**src/rtl/imem_port_arbiter_if.sv**
```systemverilog
`default_nettype none
// ============================================================================
//  Module   : imem_port_arbiter_if
//  Purpose  : Bundles the fetch, loader and memory-macro signals that pass
//             through imem_port_arbiter.
//  Ports    : AW - word-address width of the instruction memory
//             fetch  : if_addr, redirect -> if_rdata, if_valid, stall_f, stall_d
//             loader : ld_valid, ld_addr, ld_wdata -> ld_ready
//             memory : mem_en, mem_we, mem_addr, mem_wdata <- mem_rdata
//  Modports : slave  - the arbiter itself
//             master - the surrounding pipeline, loader and memory macro
//  Revision : 1.0  initial release
// ============================================================================
interface imem_port_arbiter_if #(
    parameter int AW = 10
);
    // Fetch side
    logic [AW-1:0] if_addr;
    logic          redirect;
    logic [31:0]   if_rdata;
    logic          if_valid;
    logic          stall_f;
    logic          stall_d;
    // Loader / debug write side
    logic          ld_valid;
    logic [AW-1:0] ld_addr;
    logic [31:0]   ld_wdata;
    logic          ld_ready;
    // Memory macro side
    logic          mem_en;
    logic          mem_we;
    logic [AW-1:0] mem_addr;
    logic [31:0]   mem_wdata;
    logic [31:0]   mem_rdata;

    modport slave (
        input  if_addr, redirect, ld_valid, ld_addr, ld_wdata, mem_rdata,
        output if_rdata, if_valid, stall_f, stall_d, ld_ready,
               mem_en, mem_we, mem_addr, mem_wdata
    );

    modport master (
        output if_addr, redirect, ld_valid, ld_addr, ld_wdata, mem_rdata,
        input  if_rdata, if_valid, stall_f, stall_d, ld_ready,
               mem_en, mem_we, mem_addr, mem_wdata
    );
endinterface
`default_nettype wire

```
**src/rtl/imem_port_arbiter.sv**
```systemverilog
`default_nettype none
// ============================================================================
//  Module   : imem_port_arbiter
//  Purpose  : Shares a single-port synchronous instruction memory between the
//             fetch stage and a program loader / debug write port. While the
//             loader owns the port, StallF/StallD are raised. A branch
//             redirect kills the fetch whose data returns next cycle.
//  Ports    : clk            rising-edge clock
//             rst_n          asynchronous active-low reset
//             bus            imem_port_arbiter_if.slave (fetch/loader/memory)
//             perf_stall_cnt cycles with stall_f=1      (IMEM_ARB_PERF_EN only)
//             perf_kill_cnt  reads killed by redirect   (IMEM_ARB_PERF_EN only)
//  Params   : AW       word-address width (must match the interface)
//             LD_BURST max consecutive loader grants before a fetch slot (1..15)
//  Config   : define IMEM_ARB_PERF_EN to add the two performance counters
//  Revision : 1.0  initial release
// ============================================================================
module imem_port_arbiter #(
    parameter int AW       = 10,
    parameter int LD_BURST = 4
) (
    input  wire logic            clk,
    input  wire logic            rst_n,
    imem_port_arbiter_if.slave   bus
`ifdef IMEM_ARB_PERF_EN
    ,
    output logic [31:0]          perf_stall_cnt,
    output logic [31:0]          perf_kill_cnt
`endif
);

    localparam logic [3:0] c_BURST = 4'(LD_BURST);

    // YIELD drives exactly what FETCH drives; it exists so a burst that hit
    // its grant limit is visibly distinct from a loader that went quiet.
    typedef enum logic [1:0] {
        S_IDLE  = 2'd0,
        S_FETCH = 2'd1,
        S_LOAD  = 2'd2,
        S_YIELD = 2'd3
    } state_e;

    state_e        state_q, state_d;
    logic [3:0]    cnt_q, cnt_d;
    logic          rd_pend_q, rd_pend_d;

    logic [3:0]    w_cnt_inc;
    logic          w_mem_en;
    logic          w_mem_we;
    logic [AW-1:0] w_mem_addr;
    logic [31:0]   w_mem_wdata;
    logic          w_ld_ready;
    logic          w_stall;
    logic          w_rd_issue;

    // ------------------------------------------------------------------
    // Next-state and port steering
    // ------------------------------------------------------------------
    always_comb begin
        state_d     = state_q;
        cnt_d       = 4'd0;
        w_mem_en    = 1'b0;
        w_mem_we    = 1'b0;
        w_mem_addr  = '0;
        w_mem_wdata = 32'h0;
        w_ld_ready  = 1'b0;
        w_stall     = 1'b0;
        w_cnt_inc   = cnt_q + 4'd1;

        unique case (state_q)
            S_IDLE: begin
                w_stall = 1'b1;
                state_d = S_FETCH;
            end
            S_FETCH, S_YIELD: begin
                // A rising ld_valid still gets this fetch slot; the loader is
                // granted the port from the next cycle on.
                w_mem_en   = 1'b1;
                w_mem_addr = bus.if_addr;
                state_d    = bus.ld_valid ? S_LOAD : S_FETCH;
            end
            S_LOAD: begin
                // Every LOAD cycle writes; ld_valid here means another word
                // follows this one.
                w_mem_en    = 1'b1;
                w_mem_we    = 1'b1;
                w_mem_addr  = bus.ld_addr;
                w_mem_wdata = bus.ld_wdata;
                w_ld_ready  = 1'b1;
                w_stall     = 1'b1;
                if (!bus.ld_valid) begin
                    state_d = S_FETCH;
                end else if (w_cnt_inc == c_BURST) begin
                    state_d = S_YIELD;
                end else begin
                    state_d = S_LOAD;
                    cnt_d   = w_cnt_inc;
                end
            end
        endcase
    end

    // A read whose cycle also carries a redirect returns a wrong-path word;
    // drop it so IF/ID receives a NOP bubble instead.
    assign w_rd_issue = w_mem_en & ~w_mem_we;

    always_comb begin
        rd_pend_d = w_rd_issue & ~bus.redirect;
    end

    always_ff @(posedge clk or negedge rst_n) begin
        if (!rst_n) begin
            state_q   <= S_IDLE;
            cnt_q     <= 4'd0;
            rd_pend_q <= 1'b0;
        end else begin
            state_q   <= state_d;
            cnt_q     <= cnt_d;
            rd_pend_q <= rd_pend_d;
        end
    end

    assign bus.mem_en    = w_mem_en;
    assign bus.mem_we    = w_mem_we;
    assign bus.mem_addr  = w_mem_addr;
    assign bus.mem_wdata = w_mem_wdata;
    assign bus.ld_ready  = w_ld_ready;
    assign bus.stall_f   = w_stall;
    assign bus.stall_d   = w_stall;
    assign bus.if_valid  = rd_pend_q;
    assign bus.if_rdata  = rd_pend_q ? bus.mem_rdata : 32'h0;

`ifdef IMEM_ARB_PERF_EN
    // ------------------------------------------------------------------
    // Performance counters (free-running, wrap modulo 2^32)
    // ------------------------------------------------------------------
    logic [31:0] perf_stall_q, perf_stall_d;
    logic [31:0] perf_kill_q, perf_kill_d;

    always_comb begin
        perf_stall_d = perf_stall_q + {31'd0, w_stall};
        perf_kill_d  = perf_kill_q + {31'd0, w_rd_issue & bus.redirect};
    end

    always_ff @(posedge clk or negedge rst_n) begin
        if (!rst_n) begin
            perf_stall_q <= 32'd0;
            perf_kill_q  <= 32'd0;
        end else begin
            perf_stall_q <= perf_stall_d;
            perf_kill_q  <= perf_kill_d;
        end
    end

    assign perf_stall_cnt = perf_stall_q;
    assign perf_kill_cnt  = perf_kill_q;
`endif

endmodule
`default_nettype wire
```
**src/flat_wrapper.sv**
```systemverilog
// flat-port wrapper written by rule: the top's interface ports become plain ports
module imem_port_arbiter_flat 
#(
    parameter int AW       = 10,
    parameter int LD_BURST = 4
)
  (clk, rst_n, bus_if_addr, bus_redirect, bus_ld_valid, bus_ld_addr, bus_ld_wdata, bus_mem_rdata, bus_if_rdata, bus_if_valid, bus_stall_f, bus_stall_d, bus_ld_ready, bus_mem_en, bus_mem_we, bus_mem_addr, bus_mem_wdata);
  imem_port_arbiter_if #(.AW(AW)) bus_i ();
  input  wire logic clk;
  input  wire logic rst_n;
  input wire logic [$bits(bus_i.if_addr)-1:0] bus_if_addr;
  input wire logic [$bits(bus_i.redirect)-1:0] bus_redirect;
  input wire logic [$bits(bus_i.ld_valid)-1:0] bus_ld_valid;
  input wire logic [$bits(bus_i.ld_addr)-1:0] bus_ld_addr;
  input wire logic [$bits(bus_i.ld_wdata)-1:0] bus_ld_wdata;
  input wire logic [$bits(bus_i.mem_rdata)-1:0] bus_mem_rdata;
  output wire logic [$bits(bus_i.if_rdata)-1:0] bus_if_rdata;
  output wire logic [$bits(bus_i.if_valid)-1:0] bus_if_valid;
  output wire logic [$bits(bus_i.stall_f)-1:0] bus_stall_f;
  output wire logic [$bits(bus_i.stall_d)-1:0] bus_stall_d;
  output wire logic [$bits(bus_i.ld_ready)-1:0] bus_ld_ready;
  output wire logic [$bits(bus_i.mem_en)-1:0] bus_mem_en;
  output wire logic [$bits(bus_i.mem_we)-1:0] bus_mem_we;
  output wire logic [$bits(bus_i.mem_addr)-1:0] bus_mem_addr;
  output wire logic [$bits(bus_i.mem_wdata)-1:0] bus_mem_wdata;
  assign bus_i.if_addr = bus_if_addr;
  assign bus_i.redirect = bus_redirect;
  assign bus_i.ld_valid = bus_ld_valid;
  assign bus_i.ld_addr = bus_ld_addr;
  assign bus_i.ld_wdata = bus_ld_wdata;
  assign bus_i.mem_rdata = bus_mem_rdata;
  assign bus_if_rdata = bus_i.if_rdata;
  assign bus_if_valid = bus_i.if_valid;
  assign bus_stall_f = bus_i.stall_f;
  assign bus_stall_d = bus_i.stall_d;
  assign bus_ld_ready = bus_i.ld_ready;
  assign bus_mem_en = bus_i.mem_en;
  assign bus_mem_we = bus_i.mem_we;
  assign bus_mem_addr = bus_i.mem_addr;
  assign bus_mem_wdata = bus_i.mem_wdata;
  imem_port_arbiter #(.AW(AW), .LD_BURST(LD_BURST)) u_core (.clk(clk), .rst_n(rst_n), .bus(bus_i));
endmodule
```
**config.mk**
```make
export PLATFORM = asap7
export DESIGN_NAME = imem_port_arbiter_flat
export DESIGN_NICKNAME = d
export VERILOG_FILES = /design/src/rtl/imem_port_arbiter_if.sv /design/src/rtl/imem_port_arbiter.sv /design/src/flat_wrapper.sv
export SDC_FILE = /design/constraint.sdc
export NUM_CORES = 1
export LEC_CHECK = 0
export BUFFER_PORTS_ARGS = -buffer_cell BUFx4_ASAP7_75t_R
export CELL_PAD_IN_SITES_DETAIL_PLACEMENT = 1
export CELL_PAD_IN_SITES_GLOBAL_PLACEMENT = 1
export CORE_MARGIN = 0.75
export CORE_UTILIZATION = 18
export CORNER = BC
export CTS_CLUSTER_SIZE = 28
export DETAILED_ROUTE_END_ITERATION = 8
export PLACE_DENSITY_LB_ADDON = 0.1
export SLEW_MARGIN = 0
export SYNTH_ARGS = -nofsm -noshare
export SYNTH_HDL_FRONTEND = slang
export SYNTH_SLANG_ARGS = --single-unit
```
**constraint.sdc**
```tcl
# times in ps, capacitances in fF
create_clock -name clk -period 140 [get_ports clk]
set_input_delay 14 -clock clk [delete_from_list [all_inputs] [get_ports clk]]
set_output_delay 14 -clock clk [all_outputs]
set_load 0.5 [all_outputs]
```
==> flow_metrics.py, run 1 <==
metrics = {
    "clocking": {
        "cts_sinks": 7,
        "cts_tree": "done",
        "clkLatencyLatePin_ps": 27,
        "cts_root_buf": "BUFx2",
        "cts_max_path_buffers": 2,
        "h-tree-depth": 1,
        "numCtsBuffers": 3,
        "clk_pin_slew_ps": 11,
    },
    "setup_path": {
        "worstPathCellList": "INVx2 -> BUFx6f -> AND3x1 -> AO21x1 -> BUFx4f",
        "path_class": "reg2out",
        "startpoint_type": "register",
        "cpMaxStageDelayCell": "DFFASRHQNx1",
        "worst_path_dominant_cell_family": "buffers and inverters",
        "end_kind": "primary output",
        "path_buf_inv": 3,
        "arrival_ps": 155,
        "cp.required_ps": 126,
        "cp_max_fo": 8,
        "crit_path_max_incr_delay_ps": 45,
    },
    "detailed_routing": {
        "firstDrtPassIters": 2,
        "routedLengthm2_um": 252,
        "via_per_inst": 5.55,
        "wl_m4_um": 81,
        "drc": 0,
        "wl_m3_um": 337,
        "ant_nets": 0,
        "num_vias": 2083,
        "initialDrtViolationCount": 36,
        "wl_per_cell_um": 2.03,
        "wirelength_um": 760,
    },
    "sta": {
        "holdWs_ps": 4.15,
        "fin_crit_sh_pct": 120,
        "tightest_slew_ps": 34.3,
        "final.setup.worst_slack_ps": -28.6,
        "hold_violations": 0,
        "fin_skew_ps": 1.34,
        "setup-violations-final": 79,
        "slew_headroom_pct": 89.3,
        "slew_viol_final": 0,
        "min_period_ps": 169,
        "rsz0062_at_grt": "true",
        "max_freq_ghz": 5.93,
    },
    "place": {
        "dp_slack_ps": -2.24,
        "globalplace.congestion": 0.561,
        "portBuffers": 167,
        "dp_hpwl_um": 543,
    },
    "synth": {
        "synthArstFlopShare_pct": 100,
        "yosysTopAreaCell": "AND3x1",
        "syn_avg_cell_area_um2": 0.103,
        "yosysUniqueCellTypes": 18,
        "synthFlopType": "DFFASRHQNx1",
        "netlist_area_um2": 13.2,
        "synth_seq_area_share_pct": 20.1,
        "synth_top_area_share_pct": 30.4,
        "synthCells": 128,
        "synth_xor_area_share_pct": 1.21,
        "synth_comb_area_leader": "simple AND/OR/NAND/NOR gates",
        "synthTopCellsByArea": "AND3x1, AND2x2, DFFASRHQNx1, AO21x1, BUFx2",
        "synth_fa_ha_area_share_pct": 0,
        "synthSimpleGateAreaFrac_pct": 58.0,
        "ys_top_cells_by_count": "AND3x1, AND2x2, BUFx2",
        "synth-compound-area-share_pct": 9.26,
        "ys_seq_elements": 7,
        "yosysMostFrequentCell": "AND3x1",
        "yosysWarnings": 1,
    },
    "outcome": {
        "violations": "negative setup slack",
        "outcome": "finished, violations left",
    },
    "floorplan": {
        "pin_count": 168,
        "core_um2": 71.4,
        "rows": 31,
        "die_w_um": 10.1,
        "die-area_um2": 101,
        "initial_core_util_pct": 18.5,
        "die_h_um": 10.1,
    },
    "power": {
        "p_sw_share_pct": 28.9,
        "pwr-share-comb_pct": 74.8,
        "p_sw_uw": 137,
        "power_frac_seq_pct": 11.5,
        "vdd_ir_drop_max_uv": 3110,
        "power.leakage_uw": 0.0300,
        "p_int_uw": 338,
        "clkPwrFrac_pct": 13.7,
        "p_per_area_nw_per_um2": 12400,
    },
    "run": {
        "cap_violations": 0,
    },
    "grt": {
        "grt_max_degree": 14,
        "grt_pass1_wl_um": 1110,
        "grt_usage_pct": 8.80,
        "grt_pass1_vias": 2230,
        "overflow": 0,
    },
    "cells_and_area": {
        "syn2layout_area_growth_pct": 189,
        "diodes": 0,
        "layout.nets": 402,
        "drive_gt1_share_pct": 75.1,
    },
    "min_path": {
        "hp-class": "in2reg",
    },
}
cell families (layout without fill, tap and decap cells):
family / after synthesis / in the layout
and+or+nand+nor: 86 / 86
buffers and inverters: 20 / 199
AOI/OAI and AO/OA: 13 / 13
DFF: 7 / 7
other: 1 / 7
xor gates and xnor gates: 1 / 1
placed cells by master, fill, tap and decap left out:
cell type,instances
BUFx2,10
OR5x1,1
OA211x2,2
BUFx3,4
AND3x1,46
INVx2,3
DFFASRHQNx1,7
BUFx12f,5
NAND2x1,1
AO21x1,10
NOR2x1,3
TIEHIx1,7
AND2x4,34
NAND2x2,1
XOR2x2,1
AOI21x1,1
BUFx4f,14
BUFx6f,41
INVx1,2
BUFx4,120
power by group through the flow:
stage,combinational [uW],clock (uW),sequential [uW]
finish,356,65.2,54.7
global route,368,68.4,54.9
CTS,348,65.7,54.7
detailed placement,274,0,56.5
global placement,273,0,56.4
floorplan,92.8,0,55.9
worst paths after layout:
path                              startpoint                end  slack [ps]  cells past startpoint
max reg2reg                u_core.state_q[1]    u_core.cnt_q[3]           5                      4
max in group asynchronous              rst_n    u_core.cnt_q[0]         119                      3
max                        u_core.state_q[1]    bus_mem_addr[2]         -29                      5
min reg2reg                  u_core.cnt_q[0]    u_core.cnt_q[0]          52                      1
min in group asynchronous              rst_n  u_core.state_q[1]           9                      3
min                             bus_ld_valid    u_core.cnt_q[1]           4                      2
timing repair:
item,in CTS,in global routing
setup buffers,4,0
endpoints found under the hold margin,8,0
endpoints found under the setup margin,79,80
gates resized for setup,117,16
hold buffers,3,0
cloned,7,0
pin swaps,39,13
final cells by class:
| class | count | area (um^2) |
|---|---|---|
| Tie cell | 7 | 0.306 |
| Fill cell | 509 | 33.2 |
| Sequential cell | 7 | 2.65 |
| Timing Repair Buffer | 190 | 22.0 |
| Tap cell | 62 | 1.81 |
| Inverter | 5 | 0.262 |
| Clock buffer | 4 | 0.292 |
| Multi-Input combinational cell | 100 | 11.0 |
per-layer routing:
layer / up-vias / part of all wire [%] / track usage (%)
M7: - / 0 / 0
M6: 0 / 0 / 0
M5: 0 / 12 / 5.33
M4: 112 / 11 / 3.65
M3: 201 / 44 / 17.3
M2: 981 / 33 / 16.8
M1: 789 / - / -
metrics by stage:
step	cell area [um^2]	TNS (ps)	total power (uW)	std cells	util, %
global placement	32.2	-2.81	330	357	45.1
global route	38.3	-1827	492	375	53.6
finish	38.3	-1408	476	375	53.6
floorplan	13.5	0	149	134	-
detailed placement	32.2	-4.45	330	357	45.1
CTS	37.7	-1427	468	375	52.8
sequential cells by signal, indices dropped and copies added, names as in the netlist:
signal,count
u_core.state_q,2
u_core.bus.if_valid,1
u_core.cnt_q,4
No activity file was read; power rests on OpenSTA's default activity.
==> run 2, diff against run 1 <==
--- a/config.mk
+++ b/config.mk
@@ -9,7 +9,7 @@
 export CELL_PAD_IN_SITES_DETAIL_PLACEMENT = 1
 export CELL_PAD_IN_SITES_GLOBAL_PLACEMENT = 1
 export CORE_MARGIN = 0.75
-export CORE_UTILIZATION = 18
+export CORE_UTILIZATION = 20
 export CORNER = BC
 export CTS_CLUSTER_SIZE = 28
 export DETAILED_ROUTE_END_ITERATION = 8
==> constraint.sdc (replaced) <==
# times in ps, capacitances in fF
create_clock -name clk -period 210 [get_ports clk]
set_input_delay 21 -clock clk [delete_from_list [all_inputs] [get_ports clk]]
set_output_delay 21 -clock clk [all_outputs]
set_load 0.5 [all_outputs]
==> flow_metrics.py, run 2 (synthesis gave the netlist of run 1 again) <==
metrics = {
    "clocking": {
        "post_cts.repair.setup_buffers": 0,
        "cts_root_buf": "BUFx2",
        "h-tree-depth": 1,
        "cts_tree": "done",
        "numCtsBuffers": 3,
        "cts_sinks": 7,
        "cts_max_path_buffers": 2,
        "clk_pin_slew_ps": 11,
        "clkLatencyLatePin_ps": 27,
    },
    "detailed_routing": {
        "wl_per_cell_um": 1.76,
        "drc": 0,
        "wirelength_um": 620,
        "firstDrtPassIters": 3,
        "wl_m3_um": 237,
        "routedLengthm2_um": 203,
        "initialDrtViolationCount": 22,
        "wl_m4_um": 95,
        "highest_layer": "M5",
        "via_per_inst": 5.44,
        "num_vias": 1915,
        "ant_nets": 0,
    },
    "place": {
        "globalplace.congestion": 0.553,
        "portBuffers": 167,
        "dp_slack_ps": 41.8,
        "dp_hpwl_um": 551,
    },
    "power": {
        "total_power_uw": 255,
        "p_per_area_nw_per_um2": 8030,
        "vdd_ir_drop_max_uv": 1540,
        "power.leakage_uw": 0.0220,
    },
    "setup_path": {
        "worst_path_dominant_cell_family": "buffers and inverters",
        "cp_max_fo": 24,
        "cpMaxStageDelayCell": "DFFASRHQNx1",
        "path_class": "reg2out",
        "cp.required_ps": 189,
        "startpoint_type": "register",
        "crit_path_max_incr_delay_ps": 47,
        "end_kind": "primary output",
        "path_buf_inv": 3,
        "arrival_ps": 175,
        "worstPathCellList": "INVx2 -> BUFx6f -> AND3x1 -> BUFx4",
    },
    "cells_and_area": {
        "top_register": "u_core.cnt_q",
        "layout_commonest_cell": "BUFx4",
        "multiInputGateArea_um2": 9.05,
        "diodes": 0,
        "seqCellArea_um2": 2.65,
        "layout.nets": 383,
        "syn2layout_area_growth_pct": 140,
        "drive_gt1_share_pct": 72.8,
        "layout_common_cells": "BUFx4, AND3x1, AND2x2, AO21x1",
        "nFillCells": 499,
        "largest_register_ffs": 4,
    },
    "sta": {
        "final.setup.worst_slack_ps": 14.1,
        "fin_skew_ps": 1.45,
        "tightest_slew_ps": 62.4,
        "max_freq_ghz": 5.11,
        "tns_ps": 0,
        "hold_violations": 0,
        "slew_viol_final": 0,
        "fin_crit_sh_pct": 93.3,
        "min_period_ps": 196,
        "rsz0062_at_grt": "false",
        "setup-violations-final": 0,
        "slew_headroom_pct": 80.5,
    },
    "grt": {
        "overflow": 0,
        "grt_usage_pct": 7.78,
        "grt_pass1_wl_um": 909,
        "grt_pass1_vias": 1905,
        "grt_max_degree": 47,
    },
    "floorplan": {
        "die_h_um": 9.63,
        "die_w_um": 9.63,
        "core_um2": 63.4,
        "rows": 29,
        "die-area_um2": 92.8,
        "pin_count": 168,
        "initial_core_util_pct": 20.9,
    },
    "min_path": {
        "hp-class": "in2async",
    },
    "run": {
        "cap_violations": 0,
    },
    "outcome": {
        "outcome": "finished, final reports clean",
    },
}
==> run 2: cell types whose count changed in the layout (fill, tap and decap cells not counted), sizes merged <==
cell  previous run  this run
BUF            194       175
==> run 2: what timing repair did <==
action / 4_1_cts / 5_1_grt
endpoints found under the hold margin: 7 / 0
gates resized for setup: 0 / 1
hold buffers: 1 / 0
endpoints found under the setup margin: 0 / 10
==> run 2: worst paths after layout <==
check	cells past startpoint	to	startpoint	slack, ps
worst min-delay path	2	u_core.cnt_q[1]	rst_n	2
max in group asynchronous	2	u_core.bus.if_valid	rst_n	196
worst max register to register	4	u_core.state_q[0]	u_core.state_q[0]	48
min in group clk	2	u_core.bus.if_valid	bus_redirect	5
worst max-delay path	4	bus_mem_wdata[22]	u_core.state_q[1]	14
worst min register to register	1	u_core.bus.if_valid	u_core.state_q[0]	44
==> run 2: per-stage QoR <==
stage	util (%)	hold WS, ps	instances	instance area [um^2]
after floorplan	-	4.10	134	13.5
after global placement	49.5	25.0	347	31.4
after detailed placement	49.5	25.7	347	31.4
after CTS	50.0	2.76	352	31.7
after global routing	50.1	1.02	352	31.8
final	50.1	2.37	352	31.8
==> run 2: area by class of cell <==
class	count	share of cell area, %
sequential	7	8.36
clock buffer	4	0.918
tie	7	0.964
timing repair buffer	171	55.1
inverter	5	0.826
tap	58	5.33
multi-input combinational	100	28.5
==> run 2: power breakdown <==
part           switching, uW  total [uW]  internal (uW)  leakage (uW)
Combinational           50.7         174            124        0.0211
Sequential              1.94        37.0           35.0      0.000750
Clock                   18.8        43.9           25.1      0.000174
Total                   71.5         255            184        0.0220
==> run 2: metal layers <==
metal / GRT usage, % / vias up
M1: - / 751
M2: 15.7 / 870
M3: 13.5 / 190
M4: 4.13 / 104
M5: 5.36 / 0
M6: 0 / 0
M7: 0 / -
==> run 3, diff against run 2 <==
--- a/config.mk
+++ b/config.mk
@@ -6,7 +6,7 @@
 export NUM_CORES = 1
 export LEC_CHECK = 0
 export BUFFER_PORTS_ARGS = -buffer_cell BUFx4_ASAP7_75t_R
-export CELL_PAD_IN_SITES_DETAIL_PLACEMENT = 1
+export CELL_PAD_IN_SITES_DETAIL_PLACEMENT = 0
 export CELL_PAD_IN_SITES_GLOBAL_PLACEMENT = 1
 export CORE_MARGIN = 0.75
 export CORE_UTILIZATION = 20
==> flow_metrics.py, run 3 (synthesis gave the netlist of run 1 again) <==
metrics = {
    "clocking": {
        "clkLatencyLatePin_ps": 27,
        "clk_pin_slew_ps": 11,
        "numCtsBuffers": 3,
        "h-tree-depth": 1,
        "cts_tree": "done",
        "cts_max_path_buffers": 2,
        "cts_root_buf": "BUFx2",
        "cts_resized": 0,
        "cts_sinks": 7,
    },
    "cells_and_area": {
        "fin_area_um2": 31.7,
        "syn2layout_area_growth_pct": 140,
        "layout_commonest_cell": "BUFx4",
        "layout.nets": 383,
        "layout_common_cells": "BUFx4, AND3x1, AND2x2, AO21x1",
        "nFillCells": 363,
        "multiInputGateArea_um2": 9.05,
        "diodes": 0,
        "top_register": "u_core.cnt_q",
        "drive_gt1_share_pct": 72.8,
        "largest_register_ffs": 4,
        "seqCellArea_um2": 2.65,
        "utilization_pct": 50.0,
    },
    "floorplan": {
        "core_um2": 63.4,
        "die_h_um": 9.63,
        "pin_count": 168,
        "initial_core_util_pct": 20.9,
        "rows": 29,
        "die-area_um2": 92.8,
        "die_w_um": 9.63,
    },
    "detailed_routing": {
        "ant_nets": 0,
        "wirelength_um": 554,
        "wl_per_cell_um": 1.57,
        "initialDrtViolationCount": 31,
        "firstDrtPassIters": 2,
        "drc": 0,
        "via_per_inst": 5.24,
        "num_vias": 1846,
    },
    "grt": {
        "overflow": 0,
        "grt_pass1_wl_um": 829,
        "grt_max_degree": 47,
        "grt_usage_pct": 6.94,
        "grt_pass1_vias": 1830,
    },
    "run": {
        "cap_violations": 0,
    },
    "sta": {
        "hold_violations": 0,
        "slew_headroom_pct": 80.6,
        "min_period_ps": 194,
        "final.setup.worst_slack_ps": 15.9,
        "slew_viol_final": 0,
        "setup-violations-final": 0,
        "holdWs_ps": 2.63,
        "fin_skew_ps": 1.16,
        "tns_ps": 0,
        "tightest_slew_ps": 62.2,
        "max_freq_ghz": 5.15,
        "fin_crit_sh_pct": 92.4,
        "rsz0062_at_grt": "false",
    },
    "power": {
        "p_per_area_nw_per_um2": 7990,
        "vdd_ir_drop_max_uv": 2210,
        "power.leakage_uw": 0.0220,
    },
    "place": {
        "dp_slack_ps": 42.5,
        "globalplace.congestion": 0.553,
        "dp_hpwl_um": 487,
        "place_area_um2": 31.4,
        "portBuffers": 167,
    },
    "setup_path": {
        "path_class": "reg2out",
        "cp_max_fo": 46,
        "cp.required_ps": 189,
        "ff2ff_path_depth": 4,
        "end_kind": "primary output",
        "startpoint_type": "register",
        "arrival_ps": 173,
    },
    "outcome": {
        "outcome": "finished, final reports clean",
    },
    "min_path": {
        "hp-class": "in2async",
    },
}
## run 3: where the power goes
part	switching, uW	leakage, uW	internal [uW]
Clock	18.5	0.000174	25.1
Sequential	1.92	0.000750	35.0
Combinational	49.7	0.0211	123
Total	70.1	0.0220	184
## run 3: layout make-up
type | instances | area share (%)
Clock buffer | 4 | 0.919
Inverter | 5 | 0.781
Multi-Input combinational cell | 100 | 28.5
Sequential cell | 7 | 8.36
Tap cell | 58 | 5.33
Tie cell | 7 | 0.965
Timing Repair Buffer | 171 | 55.1
## run 3: routing by layer
metal | track usage (%) | vias up | wire length [um]
M3 | 11.9 | 185 | 202
M6 | 0 | 0 | 0
M2 | 13.9 | 809 | 172
M1 | - | 751 | -
M7 | 0 | - | 0
M5 | 4.74 | 0 | 84
M4 | 3.99 | 101 | 94
## run 3: path summary, 6_finish.rpt
| kind | to | start | slack, ps |
|---|---|---|---|
| setup reg to reg | u_core.state_q[0] | u_core.state_q[0] | 43 |
| max in group asynchronous | u_core.cnt_q[1] | rst_n | 195 |
| hold / removal | u_core.cnt_q[2] | rst_n | 3 |
| hold reg to reg | u_core.bus.if_valid | u_core.state_q[0] | 44 |
| setup / recovery | bus_mem_addr[1] | u_core.state_q[0] | 16 |
| min in group clk | u_core.bus.if_valid | bus_redirect | 5 |
## run 3: metrics by stage
step | total power [uW] | std cells
2_1_floorplan | 99.1 | 134
3_3_place_gp | 212 | 347
3_5_place_dp | 212 | 347
4_1_cts | 256 | 352
5_1_grt | 264 | 352
6_report | 254 | 352
## run 3: critical path: stages, from the launching register on
cell and delay (ps):
DFFASRHQNx1 51, BUFx6f 30, INVx2 23, AO21x1 20, BUFx4 18
## run 3: what timing repair did
action	CTS	global route
setup buffers	0	0
hold buffers	1	0
hold endpoints to repair	7	0
